Note: the PDK is modified. The flow below ran on IHP SG13G2 with a modified .lib file, in which the cells' delays, pin capacitances and power were randomly rescaled. The results are therefore not those of the original IHP SG13G2. The other PDK files (.lef, .gds, wire RC) are unchanged.

**config.mk**
```make
export PLATFORM = ihp-sg13g2
export DESIGN_NAME = nonarch_pipe_reg
export DESIGN_NICKNAME = d
export VERILOG_FILES = /design/src/rtl/nonarch_pipe_reg.sv
export SDC_FILE = /design/constraint.sdc
export NUM_CORES = 1
export LEC_CHECK = 0
export ABC_AREA = 1
export BUFFER_PORTS_ARGS = -buffer_cell sg13g2_buf_2
export CORE_ASPECT_RATIO = 0.7
export CORE_UTILIZATION = 54
export DETAILED_ROUTE_END_ITERATION = 7
export LIB_FILES = /design/modified/sg13g2_stdcell_typ_1p20V_25C.lib
export PLACE_DENSITY = 0.87
export SLEW_MARGIN = 20
export SYNTH_ARGS = -nofsm -noshare
export SYNTH_HDL_FRONTEND = slang
export SYNTH_SLANG_ARGS = --single-unit
export TNS_END_PERCENT = 20
```
**constraint.sdc**
```tcl
create_clock -name i_clk -period 1.3 [get_ports i_clk]
set_clock_uncertainty 0.05 [all_clocks]
set_input_delay 0.195 -clock i_clk [delete_from_list [all_inputs] [get_ports i_clk]]
set_output_delay 0.195 -clock i_clk [all_outputs]
set_load 0.01 [all_outputs]
```
**src/rtl/nonarch_pipe_reg.sv**
```systemverilog
// nonarch_pipe_reg: elastic valid/ready register chain of DEPTH stages with bubble collapse.
// Latency: a word accepted at edge N is on o_y with o_valid=1 after edge N+DEPTH-1. Sustains one word per cycle.
// Backpressure: a full chain with i_ready=0 holds every stage. The only combinational input-to-output path is i_ready -> o_ready.
//
// Ports:
//   i_clk, i_rst        clock and synchronous active-high reset
//   i_flush             drops every in-flight word; data registers keep their contents
//   i_valid/o_ready/i_x upstream handshake and data into stage 0
//   o_valid/i_ready/o_y downstream handshake and data from stage DEPTH-1 (o_y comes straight from a register)
//   o_count             number of valid stages, registered
module nonarch_pipe_reg #(
  parameter int                WIDTH     = 32,
  parameter int                DEPTH     = 2,
  parameter logic [WIDTH-1:0]  RESET_VAL = '0
) (
  input  logic                       i_clk,
  input  logic                       i_rst,
  input  logic                       i_flush,
  input  logic                       i_valid,
  output logic                       o_ready,
  input  logic [WIDTH-1:0]           i_x,
  output logic                       o_valid,
  input  logic                       i_ready,
  output logic [WIDTH-1:0]           o_y,
  output logic [$clog2(DEPTH+1)-1:0] o_count
);

  localparam int CW = $clog2(DEPTH+1);

  logic [WIDTH-1:0] data_q [DEPTH];
  logic [WIDTH-1:0] data_d [DEPTH];
  logic [DEPTH-1:0] vld_q;
  logic [DEPTH-1:0] vld_d;
  logic [DEPTH-1:0] adv;    // stage k hands its word to k+1 (or to downstream) this edge
  logic [DEPTH-1:0] load;   // stage k receives a word this edge
  logic [CW-1:0]    cnt_q;
  logic [CW-1:0]    cnt_d;
  logic             accept;

  // The advance chain is resolved from the output end backwards, so a stall at the last stage
  // ripples toward stage 0 only through valid stages. An invalid successor always lets its
  // predecessor move, which is what collapses bubbles regardless of i_ready.
  always_comb begin
    adv = '0;
    adv[DEPTH-1] = vld_q[DEPTH-1] & i_ready;
    for (int k = DEPTH - 2; k >= 0; k--) begin
      adv[k] = vld_q[k] & (~vld_q[k+1] | adv[k+1]);
    end
  end

  assign o_ready = ~vld_q[0] | adv[0];

  // A word offered during a flush is never captured, even though o_ready may be high.
  assign accept = i_valid & o_ready & ~i_flush;

  always_comb begin
    load = '0;
    load[0] = accept;
    for (int k = 1; k < DEPTH; k++) begin
      load[k] = adv[k-1];
    end
  end

  always_comb begin
    vld_d  = vld_q;
    data_d = data_q;
    if (i_flush) begin
      // Only the valid flags are cleared; data registers keep their last contents.
      vld_d = '0;
    end else begin
      // A stage that both hands off and receives in the same edge stays valid.
      vld_d = (vld_q & ~adv) | load;
      if (load[0]) begin
        data_d[0] = i_x;
      end
      for (int k = 1; k < DEPTH; k++) begin
        if (load[k]) begin
          data_d[k] = data_q[k-1];
        end
      end
    end
  end

  // The occupancy is counted from the next-state flags so o_count can be a plain register
  // that always agrees with the flags after the same edge.
  always_comb begin
    cnt_d = '0;
    for (int k = 0; k < DEPTH; k++) begin
      cnt_d = cnt_d + CW'(vld_d[k]);
    end
  end

  always_ff @(posedge i_clk) begin
    if (i_rst) begin
      vld_q <= '0;
      cnt_q <= '0;
      for (int k = 0; k < DEPTH; k++) begin
        data_q[k] <= RESET_VAL;
      end
    end else begin
      vld_q <= vld_d;
      cnt_q <= cnt_d;
      for (int k = 0; k < DEPTH; k++) begin
        data_q[k] <= data_d[k];
      end
    end
  end

  assign o_valid = vld_q[DEPTH-1];
  assign o_y     = data_q[DEPTH-1];
  assign o_count = cnt_q;

endmodule

```
**ihp-sg13g2_excerpts/config.mk**
```make
# Excerpt of ihp-sg13g2/config.mk
# The design's config.mk overrides what is set with ?=.
export DONT_USE_CELLS += \
sg13g2_lgcp_1 \
sg13g2_sighold \
sg13g2_slgcp_1 \
sg13g2_dfrbp_2
export IO_PLACER_V ?= Metal2
export IO_PLACER_H ?= Metal3
export MIN_ROUTING_LAYER    ?= Metal2
export MAX_ROUTING_LAYER    ?= Metal5
```
**ihp-sg13g2_excerpts/tech.lef**
```lef
# Excerpt of ihp-sg13g2/lef/sg13g2_tech.lef
LAYER Metal1
  TYPE ROUTING ;
  DIRECTION HORIZONTAL ;
  PITCH 0.42 ;
  WIDTH 0.16 ;
END Metal1
LAYER Metal2
  TYPE ROUTING ;
  DIRECTION VERTICAL ;
  PITCH 0.48 ;
  WIDTH 0.20 ;
END Metal2
LAYER Metal3
  TYPE ROUTING ;
  DIRECTION HORIZONTAL ;
  PITCH 0.42 ;
  WIDTH 0.20 ;
END Metal3
LAYER Metal4
  TYPE ROUTING ;
  DIRECTION VERTICAL ;
  PITCH 0.48 ;
  WIDTH 0.20 ;
END Metal4
LAYER Metal5
  TYPE ROUTING ;
  DIRECTION HORIZONTAL ;
  PITCH 0.42 ;
  WIDTH 0.20 ;
END Metal5
# Excerpt of ihp-sg13g2/lef/sg13g2_stdcell.lef
SITE CoreSite
  CLASS CORE ;
  SIZE 0.48 BY 3.78 ;
END CoreSite
```
**ihp-sg13g2_excerpts/setRC.tcl**
```tcl
# Excerpt of ihp-sg13g2/setRC.tcl
# kohm/um and pF/um, for estimates until the routed wires are extracted.
set_layer_rc -layer Metal2 -resistance 2.53519E-03 -capacitance 1.69121E-04
set_layer_rc -layer Metal3 -resistance 1.54329E-03 -capacitance 1.82832E-04
set_layer_rc -layer Metal4 -resistance 6.31424E-04 -capacitance 1.66454E-04
set_layer_rc -layer Metal5 -resistance 6.84051E-04 -capacitance 8.57431E-05
set_wire_rc -signal -resistance 2.07259E-03 -capacitance 1.73072E-04
set_wire_rc -clock -resistance 2.48603E-03 -capacitance 1.44812E-04
```
**ihp-sg13g2_excerpts/modified/cells.lib**
```liberty
/* modified .lib (not the original values) */
/* Excerpt of the modified library that the flow read. Cells: for some kinds of gate, the type with
   the most total area after synthesis (run 1). Some cells of the worst setup path after layout (run
   1) are included. Some of that path's arcs have their delay table, with only the index points near
   the path's slews and loads. Further tables are examples, with their first few index points only.
   Everything else is left out. */
/* /design/modified/sg13g2_stdcell_typ_1p20V_25C.lib (modified) */
library (sg13g2_stdcell_typ_1p20V_25C) {
  delay_model : table_lookup;
  capacitive_load_unit (1,pf);
  leakage_power_unit : "1pW";
  time_unit : "1ns";
  voltage_unit : "1V";
  input_threshold_pct_fall : 50;
  input_threshold_pct_rise : 50;
  nom_voltage : 1.2;
  output_threshold_pct_fall : 50;
  output_threshold_pct_rise : 50;
  slew_lower_threshold_pct_fall : 20;
  slew_lower_threshold_pct_rise : 20;
  slew_upper_threshold_pct_fall : 80;
  slew_upper_threshold_pct_rise : 80;
  power_lut_template (POWER_7x7ds1) {
    variable_1 : input_transition_time;
    variable_2 : total_output_net_capacitance;
  }
  lu_table_template (TIMING_DELAY_7x7ds1) {
    variable_1 : input_net_transition;
    variable_2 : total_output_net_capacitance;
  }
  power_lut_template (passive_POWER_7x1ds1) {
    variable_1 : input_transition_time;
  }
  cell (sg13g2_a21oi_1) {
    area : 9.072;
    cell_leakage_power : 57.2385;
    pin (Y) {
      direction : "output";
      function : "!((A1*A2)+B1)";
      timing () {
        related_pin : "A1";
        timing_sense : negative_unate;
        timing_type : combinational;
        cell_rise (TIMING_DELAY_7x7ds1) {
          index_1 ("0.0186, 0.0966, 0.174");
          index_2 ("0.001, 0.0234, 0.039");
          values ( \
            "0.0431574, 0.164407, 0.247237", \
            "0.066836, 0.194269, 0.277489", \
            "0.0797977, 0.219376, 0.303655" \
          );
        }
      }
    }
    pin (A1) {
      direction : "input";
      capacitance : 0.0020796;
      rise_capacitance : 0.00206028;
      fall_capacitance : 0.00209892;
    }
    pin (A2) {
      direction : "input";
      capacitance : 0.00210415;
      rise_capacitance : 0.00213612;
      fall_capacitance : 0.00207218;
    }
    pin (B1) {
      direction : "input";
      capacitance : 0.00198602;
      rise_capacitance : 0.00203467;
      fall_capacitance : 0.00193738;
    }
  }
  cell (sg13g2_buf_1) {
    area : 7.2576;
    cell_leakage_power : 79.4282;
    pin (X) {
      direction : "output";
      function : "A";
    }
    pin (A) {
      direction : "input";
      capacitance : 0.00167491;
      rise_capacitance : 0.00169662;
      fall_capacitance : 0.0016532;
    }
  }
  cell (sg13g2_buf_2) {
    area : 9.072;
    pin (X) {
      direction : "output";
      function : "A";
      timing () {
        related_pin : "A";
        timing_sense : positive_unate;
        timing_type : combinational;
        cell_fall (TIMING_DELAY_7x7ds1) {
          index_1 ("0.0186, 0.0966, 0.174");
          index_2 ("0.001, 0.0468");
          values ( \
            "0.0488382, 0.0980544", \
            "0.077863, 0.128119", \
            "0.0969456, 0.148726" \
          );
        }
      }
    }
    pin (A) {
      direction : "input";
      capacitance : 0.00193825;
      rise_capacitance : 0.00197062;
      fall_capacitance : 0.00190588;
    }
  }
  cell (sg13g2_dfrbpq_1) {
    area : 48.9888;
    cell_leakage_power : 321.625;
    pin (Q) {
      direction : "output";
      function : "IQ";
      timing () {
        related_pin : "CLK";
        timing_sense : non_unate;
        timing_type : rising_edge;
        cell_rise (TIMING_DELAY_7x7ds1) {
          index_1 ("0.0186, 0.0966, 0.174");
          index_2 ("0.001, 0.0234, 0.039");
          values ( \
            "0.159438, 0.225987, 0.270169", \
            "0.197761, 0.264896, 0.309197", \
            "0.223943, 0.290955, 0.335244" \
          );
        }
      }
    }
    pin (CLK) {
      direction : "input";
      capacitance : 0.00221574;
      rise_capacitance : 0.00237548;
      fall_capacitance : 0.00202938;
      internal_power () {
        rise_power (passive_POWER_7x1ds1) {
          index_1 ("0.0186, 0.0966");
          values ( \
            "0.0145818, 0.0140719" \
          );
        }
      }
    }
    pin (D) {
      direction : "input";
      capacitance : 0.0011357;
      rise_capacitance : 0.00112762;
      fall_capacitance : 0.00114378;
    }
    pin (RESET_B) {
      direction : "input";
      capacitance : 0.00406933;
      rise_capacitance : 0.00407727;
      fall_capacitance : 0.0040627;
    }
    ff (IQ,IQN) {
      clear : "RESET_B'";
      clocked_on : "CLK";
      next_state : "D";
    }
  }
  cell (sg13g2_inv_1) {
    area : 5.4432;
    cell_leakage_power : 30.2415;
    pin (Y) {
      direction : "output";
      function : "!(A)";
      timing () {
        related_pin : "A";
        timing_sense : negative_unate;
        timing_type : combinational;
        cell_rise (TIMING_DELAY_7x7ds1) {
          index_1 ("0.0186, 0.0966");
          index_2 ("0.001, 0.0234, 0.039");
          values ( \
            "0.0195365, 0.0806521, 0.12173", \
            "0.0378417, 0.12101, 0.163725" \
          );
        }
      }
    }
    pin (A) {
      direction : "input";
      capacitance : 0.00220794;
      rise_capacitance : 0.00224778;
      fall_capacitance : 0.0021681;
    }
  }
  cell (sg13g2_nand2_1) {
    area : 7.2576;
    cell_leakage_power : 46.31;
    pin (Y) {
      direction : "output";
      function : "!(A*B)";
      internal_power () {
        related_pin : "B";
        rise_power (POWER_7x7ds1) {
          index_1 ("0.0186, 0.0966, 0.174");
          index_2 ("0.001, 0.0234, 0.039");
          values ( \
            "0.00209078, 0.00224892, 0.00222247", \
            "0.00192727, 0.00210301, 0.00210858", \
            "0.00205197, 0.00203692, 0.00207669" \
          );
        }
      }
    }
    pin (A) {
      direction : "input";
      capacitance : 0.00207787;
      rise_capacitance : 0.0021079;
      fall_capacitance : 0.00204784;
    }
    pin (B) {
      direction : "input";
      capacitance : 0.00214425;
      rise_capacitance : 0.00222914;
      fall_capacitance : 0.00205934;
    }
  }
  cell (sg13g2_nand3_1) {
    area : 9.072;
    pin (Y) {
      direction : "output";
      function : "!(A*B*C)";
      timing () {
        related_pin : "B";
        timing_sense : negative_unate;
        timing_type : combinational;
        cell_fall (TIMING_DELAY_7x7ds1) {
          index_1 ("0.0186, 0.0966");
          index_2 ("0.001, 0.0234");
          values ( \
            "0.0426518, 0.150914", \
            "0.0634407, 0.178452" \
          );
        }
      }
    }
    pin (A) {
      direction : "input";
      capacitance : 0.00207343;
      rise_capacitance : 0.00209933;
      fall_capacitance : 0.00204754;
    }
    pin (B) {
      direction : "input";
      capacitance : 0.00216683;
      rise_capacitance : 0.00224274;
      fall_capacitance : 0.00209093;
    }
    pin (C) {
      direction : "input";
      capacitance : 0.002145;
      rise_capacitance : 0.00223218;
      fall_capacitance : 0.00205782;
    }
  }
  cell (sg13g2_nor2_2) {
    area : 10.8864;
    cell_leakage_power : 97.858;
    pin (Y) {
      direction : "output";
      function : "!(A+B)";
      timing () {
        related_pin : "A";
        timing_sense : negative_unate;
        timing_type : combinational;
        cell_rise (TIMING_DELAY_7x7ds1) {
          index_1 ("0.0186, 0.0966, 0.174");
          index_2 ("0.001, 0.0234");
          values ( \
            "0.0338794, 0.0913346", \
            "0.0539462, 0.117732", \
            "0.0641477, 0.138228" \
          );
        }
      }
      internal_power () {
        related_pin : "B";
        rise_power (POWER_7x7ds1) {
          index_1 ("0.0186, 0.0966, 0.174");
          index_2 ("0.001, 0.0234");
          values ( \
            "0.00486915, 0.00579526", \
            "0.00481382, 0.00514361", \
            "0.00518843, 0.00506699" \
          );
        }
      }
    }
    pin (A) {
      direction : "input";
      capacitance : 0.00429446;
      rise_capacitance : 0.00426062;
      fall_capacitance : 0.00432829;
    }
    pin (B) {
      direction : "input";
      capacitance : 0.0041472;
      rise_capacitance : 0.00425583;
      fall_capacitance : 0.00403856;
    }
  }
  cell (sg13g2_tiehi) {
    area : 7.2576;
    cell_leakage_power : 23.8071;
    pin (L_HI) {
      direction : "output";
      function : "1";
    }
  }
}
```
(results with the modified .lib)
Cells and area after synthesis (run 1), for the excerpt's cell types
Instances and area
  dfrbpq_1: count 68, area of all instances 3331.2 um^2
  nand2_1: count 66, area of all instances 479.0 um^2
  nor2_2: count 43, area of all instances 468.1 um^2
  buf_1: count 43, area of all instances 312.1 um^2
  nand3_1: count 34, area of all instances 308.4 um^2
  a21oi_1: count 32, area of all instances 290.3 um^2
  inv_1: count 36, area of all instances 196.0 um^2
  buf_2: count 4, area of all instances 36.3 um^2
  tiehi: count 1, area of all instances 7.3 um^2
  other types (9): count 115, area of all instances 1246.5 um^2
  all cells: count 442, area of all instances 6675.2 um^2

Worst setup path after layout (run 1), arc by arc
Extracted parasitics: loads include the wires, and delays are computed at the effective capacitance, not at the whole load.
Start of the path
  path kind: flip-flop to output port
  clock arrival at the launching flip-flop: 0.2243 ns
Arcs
  dfrbpq_1: timing arc CLK to Q, edge in and out rise to rise, wire delay to the input 0.0000 ns, input slew 0.0220 ns, fanout 3, load capacitance 0.0194 pF, arc delay 0.2155 ns, output arrival 0.4398 ns
  nand3_1: timing arc B to Y, edge in and out rise to fall, wire delay to the input 0.0001 ns, input slew 0.0878 ns, fanout 5, load capacitance 0.0198 pF, arc delay 0.1570 ns, output arrival 0.5969 ns
  buf_2: timing arc A to X, edge in and out fall to fall, wire delay to the input 0.0002 ns, input slew 0.1471 ns, fanout 7, load capacitance 0.0257 pF, arc delay 0.1178 ns, output arrival 0.7150 ns
  buf_2: timing arc A to X, edge in and out fall to fall, wire delay to the input 0.0003 ns, input slew 0.0433 ns, fanout 1, load capacitance 0.0196 pF, arc delay 0.0778 ns, output arrival 0.7931 ns
End of the path
  arrival time: 0.7937 ns
  data required time: 1.0550 ns
  slack: 0.2613 ns

(results with the modified .lib)
==> results by group, run 1 <==
Status
  • Run status: finished, violations left
  • Failing checks: fanout limit

STA
  • Fmax: 963 MHz
  • RSZ-0062 raised after global routing: no
  • Pins over their fanout limit: 1
  • Fin crit share: 0.799
  • Worst slew margin: 0.941
  • Final hold violation count: 0
  • Hold_ws: 39.5 ps
  • Max-slew violations: 0
  • Setup ws final: 261 ps
  • Setup violators final: 0
  • Setup TNS: 0 ps
  • Clock period minus worst slack: 1040 ps
  • Slew @ Worst Pin: 147 ps

Power
  • Peak supply drop: between 0.03 and 0.04 V
  • Sequential power share: 0.604
  • Cell-internal power: 5.82 mW
  • Psw: 0.688 mW
  • Sw frac: 0.106
  • Lkg Pwr: 143 nW
  • Combinational share of power: 0.057
  • Clock network power share: 0.338
  • Pwr Density: 818 mW/mm^2

Placement
  • GP Congestion: 0.503
  • Post-DP HPWL: 9400 um
  • Number of I/O port buffers: between 70 and 80
  • DP Worst Slack: 309 ps

Worst hold path
  • Hold Path Class: primary input to flop

Synth
  • Post-Syn Instances: 442
  • Number of synthesis warnings: 1
  • Yosys cell types: 18
  • Yosys top cell area share: 0.499
  • Synthesized area: 0.00668 sq mm
  • Top post-synthesis cells by area: dfrbpq_1 (50%), nand2_1 (7.2%), nor2_2 (7.0%)
  • Yosys top cell by area: dfrbpq_1
  • Synth Area per Inst: 15.1 sq um
  • Ys flop type: dfrbpq_1
  • Seq cells post-synth: 68
  • Sequential area share after synthesis: 0.499

Layout
  • Nets@finish: ~620
  • Ant diodes: 0
  • Fraction of layout cells with a size suffix above 1: 0.233
  • Area Overhead vs Synth: 19.1%
  • # fillers: 609

Global route
  • First-pass GRT wire length: 19200 um
  • Overflow after GRT: 0
  • GRT Util Overall: 0.0780
  • Vias in the first global route: 3122
  • Largest net degree at the start of global routing: 17
  • Initial antenna violation count: 0

CTS
  • CTS tree: built
  • H-tree depth: 4
  • CTS clk-pin slew, worst paths: 20 ps
  • Clock Tree Buf Depth: 2
  • Cts hold-fix bufs: 0
  • PostCTS Resize Cnt: 0
  • Postcts setup bufs: 0
  • Inserted Clock Buffers: 17
  • Clk sinks: a little under 70
  • Clk root buf: buf_4
  • Worst-skew pair later-pin latency: 230 ps

Floorplanning
  • # IOs: 73
  • Die extent in y: between 100 and 150 um
  • Initial core utilization: 0.555
  • DIE AREA: 0.0215 sq mm
  • N_taps: 0
  • CORE AREA: 0.0120 sq mm
  • Row Count: 24
  • Chip Width: roughly 170 um

Detailed routing
  • Initial drt markers: approximately 150
  • Detailed Routing Iterations Pass 1: 4
  • DRC: 0
  • Final wirelength: 11800 um
  • Routed vias: 2990
  • DR WL/cell: 19.7 um
  • Antenna Violating Nets Remaining: 0
  • Post-DR vias/cell: 5.01

Run
  • Max cap viols: 0

Critical path
  • CP max FO: 7
  • Critical path capture point type: primary output
  • Crit Path Class: flop to primary output
  • Critical Path AT: 790 ps
  • Startpoint Class: flop
  • Worst endpoint required time: 1050 ps
==> final timing paths <==
check,from,to,cells after the start,slack (ps)
max,vld_q[1],o_ready,3,260
min,i_rst,vld_q[1],2,40
max reg2reg,vld_q[1],data_q[38],7,330
min reg2reg,data_q[63],data_q[63],2,210
==> cells in the mapped netlist, types with 4 or more instances <==
library cell and instances:
nor2_2 43, buf_1 43, nand3b_1 32, nand2_1 66, buf_8 12, dfrbpq_1 68
nor2_1 61, buf_2 4, a21oi_1 32, buf_4 4, inv_1 36, nand3_1 34
==> layer usage <==
| metal | track usage | vias up | share of wire | routed length, um |
|---|---|---|---|---|
| Metal1 | - | 1637 | - | - |
| Metal3 | 0.118 | 62 | 0.42 | 4900 |
| Metal4 | 0 | 0 | 0.024 | 281 |
| Metal5 | 0 | - | 0 | 0 |
| Metal2 | 0.206 | 1291 | 0.56 | 6590 |
==> cell families after synthesis <==
logic type | synth area share
AOI/OAI and AO/OA | 0.0435
buffers and inverters | 0.134
DFF | 0.499
other | 0.00109
and+or+nand+nor | 0.323
==> worst max-delay path: stages, from the launching register on <==
cell	delay (ps)
dfrbpq_1	220
nand3_1	160
buf_2	120
buf_2	80
==> through the flow <==
stage | utilization | power, mW | cell area, sq um | instances
2_1_floorplan | - | 4.22 | 7160 | 509
3_3_place_gp | 0.624 | 4.31 | 7500 | 568
3_5_place_dp | 0.624 | 4.32 | 7500 | 568
4_1_cts | 0.662 | 6.53 | 7950 | 597
5_1_grt | 0.662 | 6.69 | 7950 | 597
6_report | 0.662 | 6.50 | 7950 | 597
==> cells in the final DEF, fill, tap and decap left out, drive strengths merged <==
cell type,Yosys,routed
a21oi,32,32
buf,63,139
dfrbpq,68,68
inv,37,49
nand2,68,68
nand2b,1,1
nand3,34,34
nand3b,32,32
nor2,104,104
nor2b,1,1
nor3,1,1
tiehi,1,68
==> state kept, by name, indices dropped and copies added, names as in the netlist <==
signal   count
o_count      2
o_y         32
data_q      32
vld_q        2
==> power groups by stage <==
stage / combinational, mW / clock [mW] / sequential (mW)
6_report: 0.372 / 2.20 / 3.93
5_1_grt: 0.415 / 2.34 / 3.93
3_5_place_dp: 0.368 / 0 / 3.96
2_1_floorplan: 0.274 / 0 / 3.94
3_3_place_gp: 0.356 / 0 / 3.95
4_1_cts: 0.370 / 2.23 / 3.93
==> final cells by class <==
cell class	count	area [sq um]	share of cell area
Clock buffer	17	392	0.0493
Sequential cell	68	3330	0.419
Tie cell	68	494	0.0621
Multi-Input combinational cell	273	2440	0.307
Clock inverter	12	65.3	0.00821
Timing Repair Buffer	122	1020	0.129
Inverter	37	203	0.0256
(Power assumes the default switching activity.)
==> run 2: changes to the inputs <==
- clock period: 1.3 -> 1 ns (I/O delays scaled with it)
(results with the modified .lib)
==> run 2 against run 1 <==
The flow still finishes with violations (fanout limit). Wire length is 1.9% lower. Critical path depth is 1 higher. Clock power increased by 30%. Combinational power is 31% higher. Critical path type unchanged. Largest cell class unchanged. Largest power group unchanged.
==> results by group, run 2 (synthesized netlist as in run 1, its figures left out) <==
Status
  • Run status: finished, violations left
  • Failing checks: fanout limit

CTS
  • Clock Tree Buf Depth: 2 (unchanged)
  • Worst-skew pair later-pin latency: 220 ps (about the same)
  • Clk root buf: buf_4
  • CTS tree: built
  • Clk sinks: 68 (unchanged)
  • Inserted Clock Buffers: 17 (unchanged)
  • H-tree depth: 4 (unchanged)
  • CTS clk-pin slew, worst paths: 20 ps (about the same)

Layout
  • Commonest non-fill, non-tap cell in the layout: buf_2
  • Footprint of the multi-input gates: 0.00244 sq mm (unchanged)
  • Fraction of layout cells with a size suffix above 1: 0.238 (+0.00471)
  • Most frequent cells in the layout: buf_2 (77), tiehi (68), nand2_1 (66), dfrbpq_1 (66), nor2_1 (61)
  • Register area: 0.00333 sq mm (+0.11%)
  • Area Overhead vs Synth: 20.0%
  • Nets@finish: 629 (+0.80%)
  • Ant diodes: 0 (unchanged)
  • # fillers: 616 (+1.1%)

Detailed routing
  • DR WL/cell: 19.2 um (-2.7%)
  • Post-DR vias/cell: 4.93 (-1.6%)
  • Initial drt markers: 205 (+35%)
  • Final wirelength: 11500 um (-1.9%)
  • Routed vias: 2966 (-0.80%)
  • DRC: 0 (unchanged)
  • Detailed Routing Iterations Pass 1: 4 (unchanged)
  • Antenna Violating Nets Remaining: 0 (unchanged)

Power
  • Peak supply drop: 0.0120 V (-63%)
  • Pwr Density: 1060 mW/mm^2 (+29%)
  • Lkg Pwr: 141 nW (-1.5%)
  • Final Power: 8.47 mW (+30%)

Floorplanning
  • CORE AREA: 0.0120 sq mm (unchanged)
  • Row Count: 24 (unchanged)
  • N_taps: 0 (unchanged)
  • Die extent in y: 128 um (unchanged)
  • # IOs: 73 (unchanged)
  • Chip Width: 168 um (unchanged)
  • Initial core utilization: 0.555 (unchanged)
  • DIE AREA: 0.0215 sq mm (unchanged)

Critical path
  • Startpoint Class: flop
  • Register-to-register setup slack: 160 ps (-170 ps)
  • Buf/Inv on CP: 3 (+1)
  • Slowest cell on crit path: dfrbpq_2
  • Crit Path Class: flop to primary output
  • CP cell instances: nand3_1, buf_4, buf_2, buf_2
  • Slowest stage delay, CP: 190 ps (-30 ps)
  • Critical path's top delay family: buffers and inverters
  • Worst endpoint required time: 800 ps (-250 ps)
  • Top cell by count, worst path: buf_2
  • Critical Path AT: 720 ps (-70 ps)
  • CP max FO: 8 (+1)
  • Critical path capture point type: primary output

Placement
  • GP Congestion: 0.512 (+1.8%)
  • Post-DP HPWL: 9260 um (-1.5%)
  • Number of I/O port buffers: 72 (unchanged)

Run
  • Max cap viols: 0 (unchanged)

Global route
  • GRT Util Overall: 0.0763 (-0.00174)
  • First-pass GRT wire length: 18700 um (-2.5%)
  • Largest net degree at the start of global routing: 17 (unchanged)
  • Initial antenna violation count: 0 (unchanged)
  • Overflow after GRT: 0 (unchanged)
  • Vias in the first global route: 3101 (-0.67%)

STA
  • Max-slew violations: 0 (unchanged)
  • Fmax: 1080 MHz
  • Slew @ Worst Pin: 164 ps (+16.8 ps)
  • Worst slew margin: 0.935 (-0.00670)
  • Fin crit share: 0.922
  • Pins over their fanout limit: 1 (unchanged)
  • RSZ-0062 raised after global routing: no
  • Final hold violation count: 0 (unchanged)
  • Setup violators final: 0 (unchanged)
  • Setup TNS: 0 ps (unchanged)
  • Clock period minus worst slack: 922 ps

Worst hold path
  • Hold Path Class: primary input to flop
-- run 2: stage by stage --
| step | area (sq um) | cells | hold slack [ps] | utilization | setup WS [ps] |
|---|---|---|---|---|---|
| after global routing | 8010 | 602 | 54.4 | 0.667 | 1.93 |
| final | 8010 | 602 | 72.5 | 0.667 | 77.8 |
| after floorplan | 7160 | 509 | 153 | - | 299 |
| after CTS | 7990 | 601 | 53.0 | 0.665 | 14.5 |
| after detailed placement | 7520 | 571 | 211 | 0.625 | 142 |
| after global placement | 7520 | 571 | 208 | 0.625 | 155 |
-- run 2: report_power, final --
group          internal, mW  switching [mW]  total (mW)
Clock                  2.21           0.659        2.87
Sequential             5.08          0.0341        5.11
Combinational         0.285           0.203       0.488
-- run 2: what timing repair did --
action / CTS / global route
cloned: 0 / 0
hold buffers: 1 / 0
setup buffers: 0 / 1
pin swaps: 0 / 1
gates resized for setup: 1 / 4
endpoints found under the hold margin: 1 / 0
endpoints found under the setup margin: 1 / 1
-- run 2: cell type report --
class,count,area share
clock buffer,17,0.0489
sequential,68,0.416
timing repair buffer,127,0.135
inverter,37,0.0254
tie,68,0.0616
multi-input combinational,273,0.305
clock inverter,12,0.00815
-- run 2: path summary, 6_finish.rpt --
check / from / end / depth (start not counted)
setup / recovery: vld_q[0] / o_ready / 4
setup reg to reg: vld_q[0] / o_y[14] / 7
hold / removal: i_valid / vld_q[0] / 3
hold reg to reg: data_q[33] / data_q[33] / 2
-- run 2: worst register-to-register path, stage by stage (launching register included) --
cell      delay [ps]
dfrbpq_2         190
inv_1             50
nor2_2            90
buf_2            110
buf_2            100
nand3b_1          70
nand2_1           40
nor2_2            30
-- run 2: per-layer routing --
| metal | GRT usage | routed length [um] |
|---|---|---|
| Metal4 | 0 | 227 |
| Metal3 | 0.118 | 4920 |
| Metal2 | 0.198 | 6400 |
| Metal5 | 0 | 0 |
==> run 3: changes to the inputs <==
- CORE_UTILIZATION: 54 -> 25
- PLACE_DENSITY: 0.87 -> 0.5
(results with the modified .lib)
==> run 3 against run 2 <==
The run still ends with fanout limit unresolved. Total power increased by 27%. Fmax decreased by 2.7%. Combinational power about the same. Count of clock-buffer cells in the layout unchanged. Die area increased by 84%. Global-route usage decreased by 3.1 points. Hold slack improved by 23 ps. Via count decreased by 3.1%. First-iteration DRC count decreased by 61%. Non-clock buffer count decreased by 1. Worst setup slack got worse by 26 ps. Largest cell class unchanged. Highest routed layer unchanged.
==> results by group, run 3 (synthesized netlist as in run 1, its figures left out) <==
Worst hold path
  • Hold Path Class: primary input to flop
  • Worst Hold End: vld_q[0]
  • Min-Delay Path Depth: 3 (unchanged)
  • Worst hold start: i_flush

STA
  • Hold_ws: 95.0 ps (+22.5 ps)
  • Setup TNS: 0 ps (unchanged)
  • Setup ws final: 52.0 ps (-25.8 ps)
  • RSZ-0062 raised after global routing: no
  • Setup violators final: 0 (unchanged)
  • Clock period minus worst slack: 948 ps (+25.8 ps)
  • Worst slew margin: 0.921 (-0.0139)
  • Max-slew violations: 0 (unchanged)
  • Final hold violation count: 0 (unchanged)
  • Pins over their fanout limit: 1 (unchanged)
  • Slew @ Worst Pin: 199 ps (+34.8 ps)
  • Fin crit share: 0.948 (+0.0258)
  • Fmax: 1050 MHz (-2.7%)

Layout
  • # fillers: 1736 (+180%)
  • Nets@finish: 628 (-0.16%)
  • Area Overhead vs Synth: 25.6%
  • Commonest non-fill, non-tap cell in the layout: buf_2
  • Layout Cells excl Fill: 601 (-0.17%)
  • Most frequent cells in the layout: buf_2 (82), tiehi (68), nand2_1 (66), dfrbpq_1 (66), nor2_1 (61)
  • Post-layout util: 0.325 (-0.341)
  • Fraction of layout cells with a size suffix above 1: 0.248 (+0.0104)
  • Ant diodes: 0 (unchanged)
  • Final non-filler cell area: 0.00838 sq mm (+4.6%)

CTS
  • H-tree depth: 4 (unchanged)
  • CTS clk-pin slew, worst paths: 20 ps (about the same)
  • Clk root buf: buf_8
  • Worst-skew pair later-pin latency: 200 ps (-20 ps)
  • CTS tree: built
  • Clock Tree Buf Depth: 2 (unchanged)
  • Clk sinks: 68 (unchanged)
  • Inserted Clock Buffers: 17 (unchanged)

Global route
  • GRT Util Overall: 0.0448 (-0.0315)
  • Largest net degree at the start of global routing: 17 (unchanged)
  • Vias in the first global route: 3122 (+0.68%)
  • Overflow after GRT: 0 (unchanged)
  • Initial antenna violation count: 0 (unchanged)
  • First-pass GRT wire length: 19800 um (+6.1%)

Placement
  • GP Congestion: 0.491 (-4.1%)
  • Post-DP Area: 0.00751 sq mm (about the same)
  • Post-DP HPWL: 10200 um (+10%)
  • Number of I/O port buffers: 72 (unchanged)
  • DP Worst Slack: 31.5 ps (-111 ps)
  • Dpl cells: 569 (-0.35%)

Critical path
  • Register-to-register setup slack: 100 ps (-60 ps)
  • Slowest cell on crit path: dfrbpq_2
  • Startpoint Class: flop
  • Crit Path Class: flop to primary output
  • Top cell by count, worst path: buf_2
  • Buf/Inv on CP: 3 (unchanged)
  • Worst endpoint required time: 800 ps (about the same)
  • Critical Path AT: 750 ps (+30 ps)
  • Critical path capture point type: primary output
  • Reg-to-reg critical path endpoint: data_q[46]
  • Crit path from: vld_q[1]
  • Slowest stage delay, CP: 200 ps (about the same)
  • RR Startpoint: vld_q[1]
  • Critical path's top delay family: buffers and inverters
  • CP max FO: 8 (unchanged)
  • Reg2Reg Depth: 7 (unchanged)
  • CP cell instances: nand3_1, buf_8, buf_2, buf_2

Floorplanning
  • Row Count: 35 (+46%)
  • N_taps: 0 (unchanged)
  • Initial core utilization: 0.259 (-0.297)
  • Die extent in y: 172 um (+34%)
  • # IOs: 73 (unchanged)
  • CORE AREA: 0.0258 sq mm (+110%)
  • Chip Width: 230 um (+37%)
  • DIE AREA: 0.0395 sq mm (+84%)

Detailed routing
  • DRC: 0 (unchanged)
  • Antenna Violating Nets Remaining: 0 (unchanged)
  • Post-DR vias/cell: 4.78 (-2.9%)
  • DR WL/cell: 21.3 um (+11%)
  • Final wirelength: 12800 um (+11%)
  • Detailed Routing Iterations Pass 1: 5 (+1)
  • Initial drt markers: 80 (-61%)
  • Routed vias: 2874 (-3.1%)

Power
  • Final Power: 10.8 mW (+27%)
  • Lkg Pwr: 486 nW (+240%)
  • Pwr Density: 1290 mW/mm^2 (+22%)
  • Peak supply drop: 0.0210 V (+75%)

Status
  • Run status: finished, violations left
  • Failing checks: fanout limit

Run
  • Max cap viols: 0 (unchanged)
-- run 3: worst min-delay path: stages --
cell	delay, ps
buf_2	70
nor2_1	40
nor2b_1	50
-- run 3: how the worst max path moves through the flow --
stage / to / slack, ps / depth (start not counted)
after floorplan: data_q[32] / 300 / 6
after global placement: data_q[46] / 40 / 8
after detailed placement: data_q[46] / 30 / 8
after CTS: o_ready / 1 / 4
after global routing: o_ready / 3 / 4
final: o_ready / 50 / 4
-- run 3: per-layer routing --
layer   vias to the layer above  track usage  wire length, um
Metal1                     1636            -                -
Metal3                        8       0.0831             6350
Metal5                        -            0                0
Metal2                     1230       0.0970             6450
Metal4                        0            0               23
-- run 3: timing repair --
| action | in CTS | in global routing |
|---|---|---|
| hold endpoints to repair | 1 | 0 |
| setup endpoints to repair | 1 | 3 |
| setup buffers | 1 | 1 |
| gates cloned | 0 | 0 |
| hold buffers | 1 | 0 |
| pin swaps | 1 | 1 |
| resized for setup | 2 | 6 |
-- run 3: power by group --
group          switching, mW  internal [mW]
logic                  0.202          0.288
registers             0.0337           5.08
clock network          0.843           4.33
-- run 3: area by class of cell --
class | instances | area (sq um) | area share
repair buffers | 126 | 1090 | 0.130
tie cells | 68 | 494 | 0.0589
inverters | 37 | 205 | 0.0245
multi-input cells | 273 | 2440 | 0.292
clock buffers | 17 | 749 | 0.0894
clock inverters | 12 | 65.3 | 0.00779
flip-flops and latches | 68 | 3330 | 0.398
